$ cat src/rtl/serial_pkg.sv
// Shared encodings for the serial receive path: RxC divide selection,
// receive framer states and the divide-ratio lookup.
package serial_pkg;

    typedef enum logic [1:0] {
        DIV_1    = 2'b00,
        DIV_16   = 2'b01,
        DIV_64   = 2'b10,
        DIV_HOLD = 2'b11
    } div_sel_e;

    typedef enum logic [2:0] {
        RX_IDLE   = 3'd0,
        RX_START  = 3'd1,
        RX_DATA   = 3'd2,
        RX_PARITY = 3'd3,
        RX_STOP   = 3'd4
    } rx_state_e;

    localparam int unsigned CNT_W = 6;
    localparam int unsigned BIT_W = 3;

    function automatic logic [6:0] div_ratio(input div_sel_e sel);
        logic [6:0] r;
        case (sel)
            DIV_1:   r = 7'd1;
            DIV_16:  r = 7'd16;
            DIV_64:  r = 7'd64;
            default: r = 7'd1;
        endcase
        return r;
    endfunction

endpackage

$ cat src/rtl/sync_edge.sv
// Multi-flop synchroniser for an asynchronous level, producing a single
// clk-cycle pulse on each rising edge of the synchronised signal.
module sync_edge #(
    parameter int unsigned SYNC_STAGES = 2,
    parameter logic        RESET_VAL   = 1'b0
) (
    input  logic clk,
    input  logic rst,
    input  logic d,
    output logic rise
);

    logic [SYNC_STAGES-1:0] sync_q;
    logic                   prev_q;
    logic                   rise_q;

    // prev_q resets to the same level as the chain so reset release cannot fake an edge
    always_ff @(posedge clk or posedge rst) begin
        if (rst) begin
            sync_q <= {SYNC_STAGES{RESET_VAL}};
            prev_q <= RESET_VAL;
            rise_q <= 1'b0;
        end else begin
            sync_q <= {sync_q[SYNC_STAGES-2:0], d};
            prev_q <= sync_q[SYNC_STAGES-1];
            rise_q <= sync_q[SYNC_STAGES-1] & ~prev_q;
        end
    end

    assign rise = rise_q;

endmodule

$ cat src/rtl/acia_rx_framer.sv
// Receive framer: oversamples RxD on synchronised RxC ticks, assembles
// 8-bit frames with optional parity and presents byte plus status flags.
module acia_rx_framer
    import serial_pkg::*;
#(
    parameter int unsigned DATA_BITS   = 8,
    parameter int unsigned SYNC_STAGES = 2
) (
    input  logic                 clk,
    input  logic                 rst,
    input  logic                 rxc,
    input  logic                 rxd,
    input  logic                 dcd,
    input  logic [1:0]           divsel,
    input  logic                 par_en,
    input  logic                 par_odd,
    input  logic                 rd_ack,
    output logic [DATA_BITS-1:0] rx_data,
    output logic                 rdrf,
    output logic                 ovr,
    output logic                 fe,
    output logic                 pe,
    output logic                 dcd_evt,
    output logic                 busy
);

    localparam logic [BIT_W-1:0] LAST_BIT = BIT_W'(DATA_BITS - 1);

    logic                   tick;
    logic                   dcd_rise;
    logic [SYNC_STAGES-1:0] rxd_sync_q;
    logic                   rxd_s;

    rx_state_e              state_q, state_d;
    div_sel_e               div_q, div_d;
    logic [CNT_W-1:0]       cnt_q, cnt_d;
    logic [BIT_W-1:0]       bit_q, bit_d;
    logic [DATA_BITS-1:0]   sreg_q, sreg_d;
    logic                   perr_q, perr_d;
    logic                   armed_q, armed_d;

    logic [DATA_BITS-1:0]   data_q, data_d;
    logic                   rdrf_q, rdrf_d;
    logic                   ovr_q, ovr_d;
    logic                   fe_q, fe_d;
    logic                   pe_q, pe_d;
    logic                   dcd_evt_q, dcd_evt_d;

    logic [6:0]             ratio;
    logic [CNT_W-1:0]       cnt_last;
    logic [CNT_W-1:0]       half_last;
    logic                   sample;
    logic                   complete;

    sync_edge #(.SYNC_STAGES(SYNC_STAGES), .RESET_VAL(1'b1)) u_rxc_sync (
        .clk  (clk),
        .rst  (rst),
        .d    (rxc),
        .rise (tick)
    );

    sync_edge #(.SYNC_STAGES(SYNC_STAGES), .RESET_VAL(1'b0)) u_dcd_sync (
        .clk  (clk),
        .rst  (rst),
        .d    (dcd),
        .rise (dcd_rise)
    );

    always_ff @(posedge clk or posedge rst) begin
        if (rst) begin
            rxd_sync_q <= '1;
        end else begin
            rxd_sync_q <= {rxd_sync_q[SYNC_STAGES-2:0], rxd};
        end
    end

    assign rxd_s     = rxd_sync_q[SYNC_STAGES-1];
    assign ratio     = div_ratio(div_q);
    assign cnt_last  = CNT_W'(ratio - 7'd1);
    assign half_last = CNT_W'((ratio >> 1) - 7'd1);
    assign sample    = tick && (cnt_q == cnt_last);

    always_comb begin
        state_d  = state_q;
        div_d    = div_q;
        cnt_d    = cnt_q;
        bit_d    = bit_q;
        sreg_d   = sreg_q;
        perr_d   = perr_q;
        armed_d  = armed_q;
        complete = 1'b0;

        if (div_sel_e'(divsel) == DIV_HOLD) begin
            state_d = RX_IDLE;
            armed_d = 1'b0;
        end else begin
            case (state_q)
                RX_IDLE: begin
                    // A low line only starts a frame once a high sample has been seen
                    if (tick) begin
                        if (rxd_s) begin
                            armed_d = 1'b1;
                        end else if (armed_q) begin
                            state_d = RX_START;
                            div_d   = div_sel_e'(divsel);
                            cnt_d   = '0;
                            bit_d   = '0;
                            perr_d  = 1'b0;
                            armed_d = 1'b0;
                        end
                    end
                end
                RX_START: begin
                    if (div_q == DIV_1) begin
                        state_d = RX_DATA;
                        cnt_d   = '0;
                    end else if (tick) begin
                        if (cnt_q == half_last) begin
                            cnt_d = '0;
                            if (rxd_s) begin
                                state_d = RX_IDLE;
                                armed_d = 1'b1;
                            end else begin
                                state_d = RX_DATA;
                            end
                        end else begin
                            cnt_d = cnt_q + 1'b1;
                        end
                    end
                end
                RX_DATA: begin
                    if (sample) begin
                        cnt_d  = '0;
                        sreg_d = {rxd_s, sreg_q[DATA_BITS-1:1]};
                        bit_d  = bit_q + 1'b1;
                        if (bit_q == LAST_BIT) begin
                            state_d = par_en ? RX_PARITY : RX_STOP;
                        end
                    end else if (tick) begin
                        cnt_d = cnt_q + 1'b1;
                    end
                end
                RX_PARITY: begin
                    if (sample) begin
                        cnt_d   = '0;
                        perr_d  = ((^sreg_q) ^ rxd_s) != par_odd;
                        state_d = RX_STOP;
                    end else if (tick) begin
                        cnt_d = cnt_q + 1'b1;
                    end
                end
                RX_STOP: begin
                    if (sample) begin
                        cnt_d    = '0;
                        complete = 1'b1;
                        armed_d  = rxd_s;
                        state_d  = RX_IDLE;
                    end else if (tick) begin
                        cnt_d = cnt_q + 1'b1;
                    end
                end
                default: state_d = RX_IDLE;
            endcase
        end
    end

    always_comb begin
        data_d    = data_q;
        rdrf_d    = rdrf_q;
        ovr_d     = ovr_q;
        fe_d      = fe_q;
        pe_d      = pe_q;
        dcd_evt_d = dcd_evt_q;

        // A read in the completion cycle frees the register, so the new byte is accepted
        if (complete) begin
            if (!rdrf_q || rd_ack) begin
                data_d = sreg_q;
                rdrf_d = 1'b1;
                ovr_d  = 1'b0;
                fe_d   = ~rxd_s;
                pe_d   = perr_q & par_en;
            end else begin
                ovr_d = 1'b1;
            end
        end else if (rd_ack) begin
            rdrf_d = 1'b0;
            ovr_d  = 1'b0;
            fe_d   = 1'b0;
            pe_d   = 1'b0;
        end

        if (dcd_rise) begin
            dcd_evt_d = 1'b1;
        end else if (rd_ack) begin
            dcd_evt_d = 1'b0;
        end
    end

    always_ff @(posedge clk or posedge rst) begin
        if (rst) begin
            state_q   <= RX_IDLE;
            div_q     <= DIV_1;
            cnt_q     <= '0;
            bit_q     <= '0;
            sreg_q    <= '0;
            perr_q    <= 1'b0;
            armed_q   <= 1'b0;
            data_q    <= '0;
            rdrf_q    <= 1'b0;
            ovr_q     <= 1'b0;
            fe_q      <= 1'b0;
            pe_q      <= 1'b0;
            dcd_evt_q <= 1'b0;
        end else begin
            state_q   <= state_d;
            div_q     <= div_d;
            cnt_q     <= cnt_d;
            bit_q     <= bit_d;
            sreg_q    <= sreg_d;
            perr_q    <= perr_d;
            armed_q   <= armed_d;
            data_q    <= data_d;
            rdrf_q    <= rdrf_d;
            ovr_q     <= ovr_d;
            fe_q      <= fe_d;
            pe_q      <= pe_d;
            dcd_evt_q <= dcd_evt_d;
        end
    end

    assign rx_data = data_q;
    assign rdrf    = rdrf_q;
    assign ovr     = ovr_q;
    assign fe      = fe_q;
    assign pe      = pe_q;
    assign dcd_evt = dcd_evt_q;
    assign busy    = (state_q != RX_IDLE);

endmodule

$ cat config.mk
export PLATFORM = ihp-sg13g2
export DESIGN_NAME = acia_rx_framer
export DESIGN_NICKNAME = d
export VERILOG_FILES = /design/src/rtl/serial_pkg.sv /design/src/rtl/sync_edge.sv /design/src/rtl/acia_rx_framer.sv
export SDC_FILE = /design/constraint.sdc
export NUM_CORES = 1
export LEC_CHECK = 0
export ABC_CLOCK_PERIOD_IN_PS = 2500
export BUFFER_PORTS_ARGS = -buffer_cell sg13g2_buf_2
export CAP_MARGIN = 5
export CORE_MARGIN = 25
export CORE_UTILIZATION = 62
export DETAILED_ROUTE_END_ITERATION = 8
export PLACE_DENSITY = 0.91
export SETUP_SLACK_MARGIN = 0.05
export SLEW_MARGIN = 20
export SYNTH_ARGS = -nofsm -noshare
export SYNTH_HDL_FRONTEND = slang
export SYNTH_SLANG_ARGS = --single-unit
export TNS_END_PERCENT = 5
$ cat constraint.sdc
create_clock -name clk -period 2.5 [get_ports clk]
set_input_delay 0.375 -clock clk [delete_from_list [all_inputs] [get_ports clk]]
set_output_delay 0.375 -clock clk [all_outputs]
set_load 0.1 [all_outputs]
==> results of run 1 <==
[power groups by stage]
stage / clock network [mW] / registers [mW] / logic (mW)
finish: 0.289 / 1.18 / 0.419
global route: 0.324 / 1.19 / 0.461
CTS: 0.297 / 1.18 / 0.418
detailed placement: 0 / 1.20 / 0.415
global placement: 0 / 1.19 / 0.404
floorplan: 0 / 1.18 / 0.337
[worst paths after layout]
check / startpoint / slack [ns] / end / cells past startpoint
min reg2reg: rxd_sync_q[0] / 0.20 / rxd_sync_q[1] / 0
min in group asynchronous: rst / 0.46 / bit_q[1] / 2
min: rxd_sync_q[0] / 0.20 / rxd_sync_q[1] / 0
max reg2reg: cnt_q[3] / 0.68 / rx_data[6] / 6
max: cnt_q[3] / 0.68 / rx_data[6] / 6
max in group asynchronous: rst / 1.44 / dcd_evt / 5
[synth_stat cells, drive strengths merged, types with 2 or more instances]
cell type,number
nand4,3
xnor2,9
nor2,20
nor2b,7
a22oi,3
dfrbpq,47
mux2,21
and4,2
nor4,6
buf,6
nand2b,5
nand2,14
a21o,8
and2,5
or2,3
inv,14
nor3,8
a21oi,6
nand3,7
and3,2
xor2,4
o21ai,17
[kinds of logic after synthesis]
kind of cell | after synthesis
buffers and inverters | 20
AND/OR/NAND/NOR | 84
AO/OA/AOI/OAI | 35
flip-flops | 47
XOR/XNOR | 13
multiplexers | 21
[flip-flops by register name (all words and copies together) (netlist names), 2 cells and up]
signal / cells
div_q: 2
u_rxc_sync.sync_q: 2
cnt_q: 6
u_dcd_sync.sync_q: 2
bit_q: 3
rx_data: 8
state_q: 3
rxd_sync_q: 2
sreg_q: 8
[area by class of cell]
cell class	instances	share of cell area
clock buffer	9	0.0289
clock inverter	1	0.00120
inverter	14	0.0168
multi-input combinational	153	0.375
sequential	47	0.509
timing repair buffer	37	0.0690
[stage by stage]
step | cells | util | cell area, um^2 | hold WS, ns | total power [mW]
after global routing | 261 | 0.702 | 4520 | 0.199 | 1.98
after detailed placement | 251 | 0.681 | 4390 | 0.184 | 1.61
after CTS | 261 | 0.702 | 4520 | 0.196 | 1.90
final | 261 | 0.702 | 4520 | 0.196 | 1.89
after floorplan | 220 | - | 4140 | 0.184 | 1.52
after global placement | 251 | 0.681 | 4390 | 0.185 | 1.59
[layer usage]
layer	track usage	routed length (um)
Metal5	0	0
Metal4	0	141
Metal3	0.0762	2620
Metal2	0.130	3310
==> summary.txt, run 1 <==
vias in the first global route: 1641
largest stage delay on the critical path: 0.30 ns
clock share of power: 0.153
switching portion of total power: 0.246
FP Rows: 21
Critical Path Sink Type: register
hpwl dp: 4.67 mm
Num CTS Buffers: 9
simple-gate share of the synthesized area: 0.184
register area: 2300 um^2
num ports: 24
post_cts resized: 0
Slew Limit Fails: 0
mux contribution to synthesized area: 0.0933
# Taps: 0
via count: 1641
Die W: 132 um
# port buffers: 23
Yosys reg bits: 47
post-route minimum period: 1.82 ns
Leak: 143 nW
post-route ant nets: 0
post-place setup slack: 0.717 ns
internal power: 1.43 mW
Unique masters post-synth: 32
die area: 17400 um^2
critical path startpoint category: register
vias per cell: 6.29
pin slew with the least headroom to its limit: 0.386 ns
worst hold path type: register to register
critical path arrival: 1.93 ns
outcome: finished clean
skew final: 0.0108 ns
CTS Root Cell: buf_4
Max IR drop VDD: 0.00306 V
Multi-input gate area: 1700 um^2
global-route wire length before repair: 9.86 mm
overall routed net length: 6.07 mm
sequential power share: 0.626
Post-Syn Instances: 220
CP max stage cell: nor4_2
post-route setup slack: 0.683 ns
CTS clk-pin slew, worst paths: 0.05 ns
die height: 132 um
CP top delay family: simple AND/OR/NAND/NOR gates
Buf+Inv Stages, Crit Path: 1
CTS Sinks: 47
Core ar.: 6440 um^2
Yosys top cell area share: 0.556
Post-Synthesis Net Count: 230
RSZ-0062 raised after global routing: false
Avg Cell Area, Syn: 18.8 um^2
largest net degree at the start of global routing: 9
final setup vio count: 0
DRC: 0
Crit path required time: 2.61 ns
max-fanout violation count: 0
Worst-Skew Late Latency: 0.23 ns
total grt overflow: 0
Sw Pwr: 465 uW
Post-Syn Area: 4140 um^2
Post-CTS Hold Buffers: 0
final worst-path cycle share: 0.727
post-synth top area cell: dfrbpq_1
Max-slew headroom: 0.846
Clock Path Buffers: 2
# diodes: 0
crit path kind: register to register
sequential element share of the synthesized area: 0.556
Logic pwr share: 0.222
yosys warns: 1
Initial Util: 0.644
CP Cell Sequence: and4_2 > mux2_1 > nand3_1 > nor4_2 > buf_1 > mux2_2
DRT Pass-1 Iters: 4
DRT iter0 DRCs: 121
post-synthesis xor/xnor area fraction: 0.0455
share of cells above drive strength 1: 0.153
initial antenna violation count: 0
post-synthesis compound-gate area fraction: 0.0862
setup bufs post-CTS: 0
CTS H-tree lvls: 3
Max-cap violations: 0
commonest cells after routing, fill and taps aside: dfrbpq_1, buf_2, nor2_1, mux2_1, o21ai_1
setup_tns: 0 ns
CTS tree: built
achievable clock frequency: 0.550 GHz
number of nets in the layout: 272
commonest non-fill, non-tap cell in the layout: dfrbpq_1
Fin. Hold Viols: 0
Global Route Usage Sum: 0.0499
crit path max fanout: 8
GPL Wtd Cong: 0.488
Avg WL per Cell: 23.3 um
power density over the cells: 419 nW/um^2
dominant cells by area after synthesis: dfrbpq_1, mux2_1, o21ai_1
fillers: 301
Synth-to-Final Area Change: 9.15%
largest family of logic cells by synthesized area: simple AND/OR/NAND/NOR gates
main flop type after synthesis: dfrbpq_1
(Power assumes the default switching activity.)
==> inputs of run 2 (changes only) <==
--- a/config.mk
+++ b/config.mk
@@ -5,13 +5,13 @@
 export SDC_FILE = /design/constraint.sdc
 export NUM_CORES = 1
 export LEC_CHECK = 0
-export ABC_CLOCK_PERIOD_IN_PS = 2500
+export ABC_CLOCK_PERIOD_IN_PS = 1890
 export BUFFER_PORTS_ARGS = -buffer_cell sg13g2_buf_2
 export CAP_MARGIN = 5
 export CORE_MARGIN = 25
-export CORE_UTILIZATION = 62
+export CORE_UTILIZATION = 58
 export DETAILED_ROUTE_END_ITERATION = 8
-export PLACE_DENSITY = 0.91
+export PLACE_DENSITY = 0.86
 export SETUP_SLACK_MARGIN = 0.05
 export SLEW_MARGIN = 20
 export SYNTH_ARGS = -nofsm -noshare
==> constraint.sdc (replaced) <==
create_clock -name clk -period 1.89 [get_ports clk]
set_input_delay 0.2835 -clock clk [delete_from_list [all_inputs] [get_ports clk]]
set_output_delay 0.2835 -clock clk [all_outputs]
set_load 0.1 [all_outputs]
==> run 2 against run 1 <==
Maximum frequency grew 14%. Combinational power up 32%. Sequential share of layout area fell by 0.082 points. Register-to-register slack got worse by 0.39 ns. First-iteration DRC count decreased by 4.1%. Total power grew 32%. Critical path depth did not move. Critical path type unchanged. Largest cell class unchanged.
==> summary.txt, run 2 (same netlist as run 1, synthesis figures left out) <==
largest net degree at the start of global routing: 9
setup bufs post-CTS: 0
worst r2r path cells: 6
post_cts resized: 0
Slew Limit Fails: 0
overall routed net length: 6.07 mm
post-route minimum period: 1.60 ns
CTS Sinks: 47
DRT Metal2 WL: 3.28 mm
RR Endpoint: sreg_q[1]
Metal4 wire length: 155 um
DRT Pass-1 Iters: 4
RSZ-0062 raised after global routing: false
achievable clock frequency: 0.627 GHz
final worst-path cycle share: 0.844
Critical Path Sink Type: register
Post-CTS Hold Buffers: 0
power density over the cells: 551 nW/um^2
outcome: finished clean
fillers: 324
skew final: 0.00545 ns
commonest cells after routing, fill and taps aside: dfrbpq_1, buf_2, nor2_1, mux2_1, o21ai_1
Leak: 157 nW
Worst-Skew Late Latency: 0.22 ns
critical path startpoint category: register
max-fanout violation count: 0
Metal3 WL: 2.63 mm
Initial Util: 0.621
share of cells above drive strength 1: 0.157
number of nets in the layout: 272
initial antenna violation count: 0
hold worst-path end: u_dcd_sync.sync_q[0]
CTS Root Cell: buf_4
Multi-input gate area: 1700 um^2
hold path depth: 1
GPL Wtd Cong: 0.479
post-route ant nets: 0
# port buffers: 23
Synth-to-Final Area Change: 9.33%
# Taps: 0
CTS tree: built
Max-cap violations: 0
HP Start: dcd
CP Cell Sequence: and4_2 > mux2_1 > nand3_1 > buf_1 > nor3_2 > mux2_1
CTS H-tree lvls: 3
Most Frequent Cell on Critical Path: mux2_1
Clock Path Buffers: 2
Die W: 135 um
FP Rows: 21
setup_tns: 0 ns
Max-slew headroom: 0.861
post-place setup slack: 0.312 ns
register area: 2300 um^2
via count: 1658
DRC: 0
vias in the first global route: 1716
Inst Count DP: 251
pin slew with the least headroom to its limit: 0.349 ns
CTS clk-pin slew, worst paths: 0.05 ns
Crit path required time: 2.00 ns
die area: 18100 um^2
overall power: 2.50 mW
DRT iter0 DRCs: 116
Core ar.: 6670 um^2
crit path max fanout: 8
hpwl dp: 4.65 mm
Num CTS Buffers: 9
worst r2r src: cnt_q[3]
largest stage delay on the critical path: 0.33 ns
final setup vio count: 0
crit path kind: register to register
num ports: 24
critical path arrival: 1.70 ns
post-route setup slack: 0.294 ns
# diodes: 0
CP max stage cell: nor3_2
Avg WL per Cell: 23.3 um
Global Route Usage Sum: 0.0494
Fin. Hold Viols: 0
Finished Layout Cells: 261
total grt overflow: 0
die height: 135 um
Max IR drop VDD: 0.00340 V
worst hold path type: input pin to register
register-to-register setup slack: 0.29 ns
vias per cell: 6.35
commonest non-fill, non-tap cell in the layout: dfrbpq_1
global-route wire length before repair: 10.2 mm
==> run 2: how the worst max path moves through the flow <==
| stage | slack, ns | from | end |
|---|---|---|---|
| 3_3_place_gp | 0.35 | cnt_q[3] | sreg_q[3] |
| 6_report | 0.29 | cnt_q[3] | sreg_q[1] |
| 3_5_place_dp | 0.31 | cnt_q[3] | sreg_q[1] |
| 5_1_grt | 0.19 | cnt_q[3] | sreg_q[7] |
| 2_1_floorplan | 0.47 | cnt_q[3] | rx_data[0] |
| 4_1_cts | 0.29 | cnt_q[3] | sreg_q[1] |
==> run 2: where the power goes <==
group          switching, mW  total [mW]  internal [mW]
Clock                  0.199       0.376          0.176
Sequential            0.0797        1.57           1.49
Combinational          0.327       0.554          0.226
Total                  0.607        2.50           1.89
==> run 2: routing by layer <==
layer | share of wire | GRT usage
Metal2 | 0.54 | 0.129
Metal4 | 0.026 | 0
Metal3 | 0.43 | 0.0744
Metal5 | 0 | 0
==> run 2: through the flow <==
stage               hold slack [ns]   util  area [um^2]
finish                        0.149  0.679         4530
detailed placement            0.186  0.659         4390
CTS                           0.140  0.679         4530
global placement              0.185  0.659         4390
floorplan                     0.184      -         4140
global route                  0.123  0.679         4530
==> run 2: critical path: cells and delay by family, from the launching register on <==
family	cells	cell delay, ns
buf+inv	1	0.18
simple gates	3	0.70
mux	2	0.35
flops	1	0.26
==> run 2: area by class of cell <==
| type | count | area share |
|---|---|---|
| clock inverter | 1 | 0.00120 |
| sequential | 47 | 0.508 |
| inverter | 14 | 0.0168 |
| timing repair buffer | 37 | 0.0705 |
| clock buffer | 9 | 0.0288 |
| multi-input combinational | 153 | 0.374 |
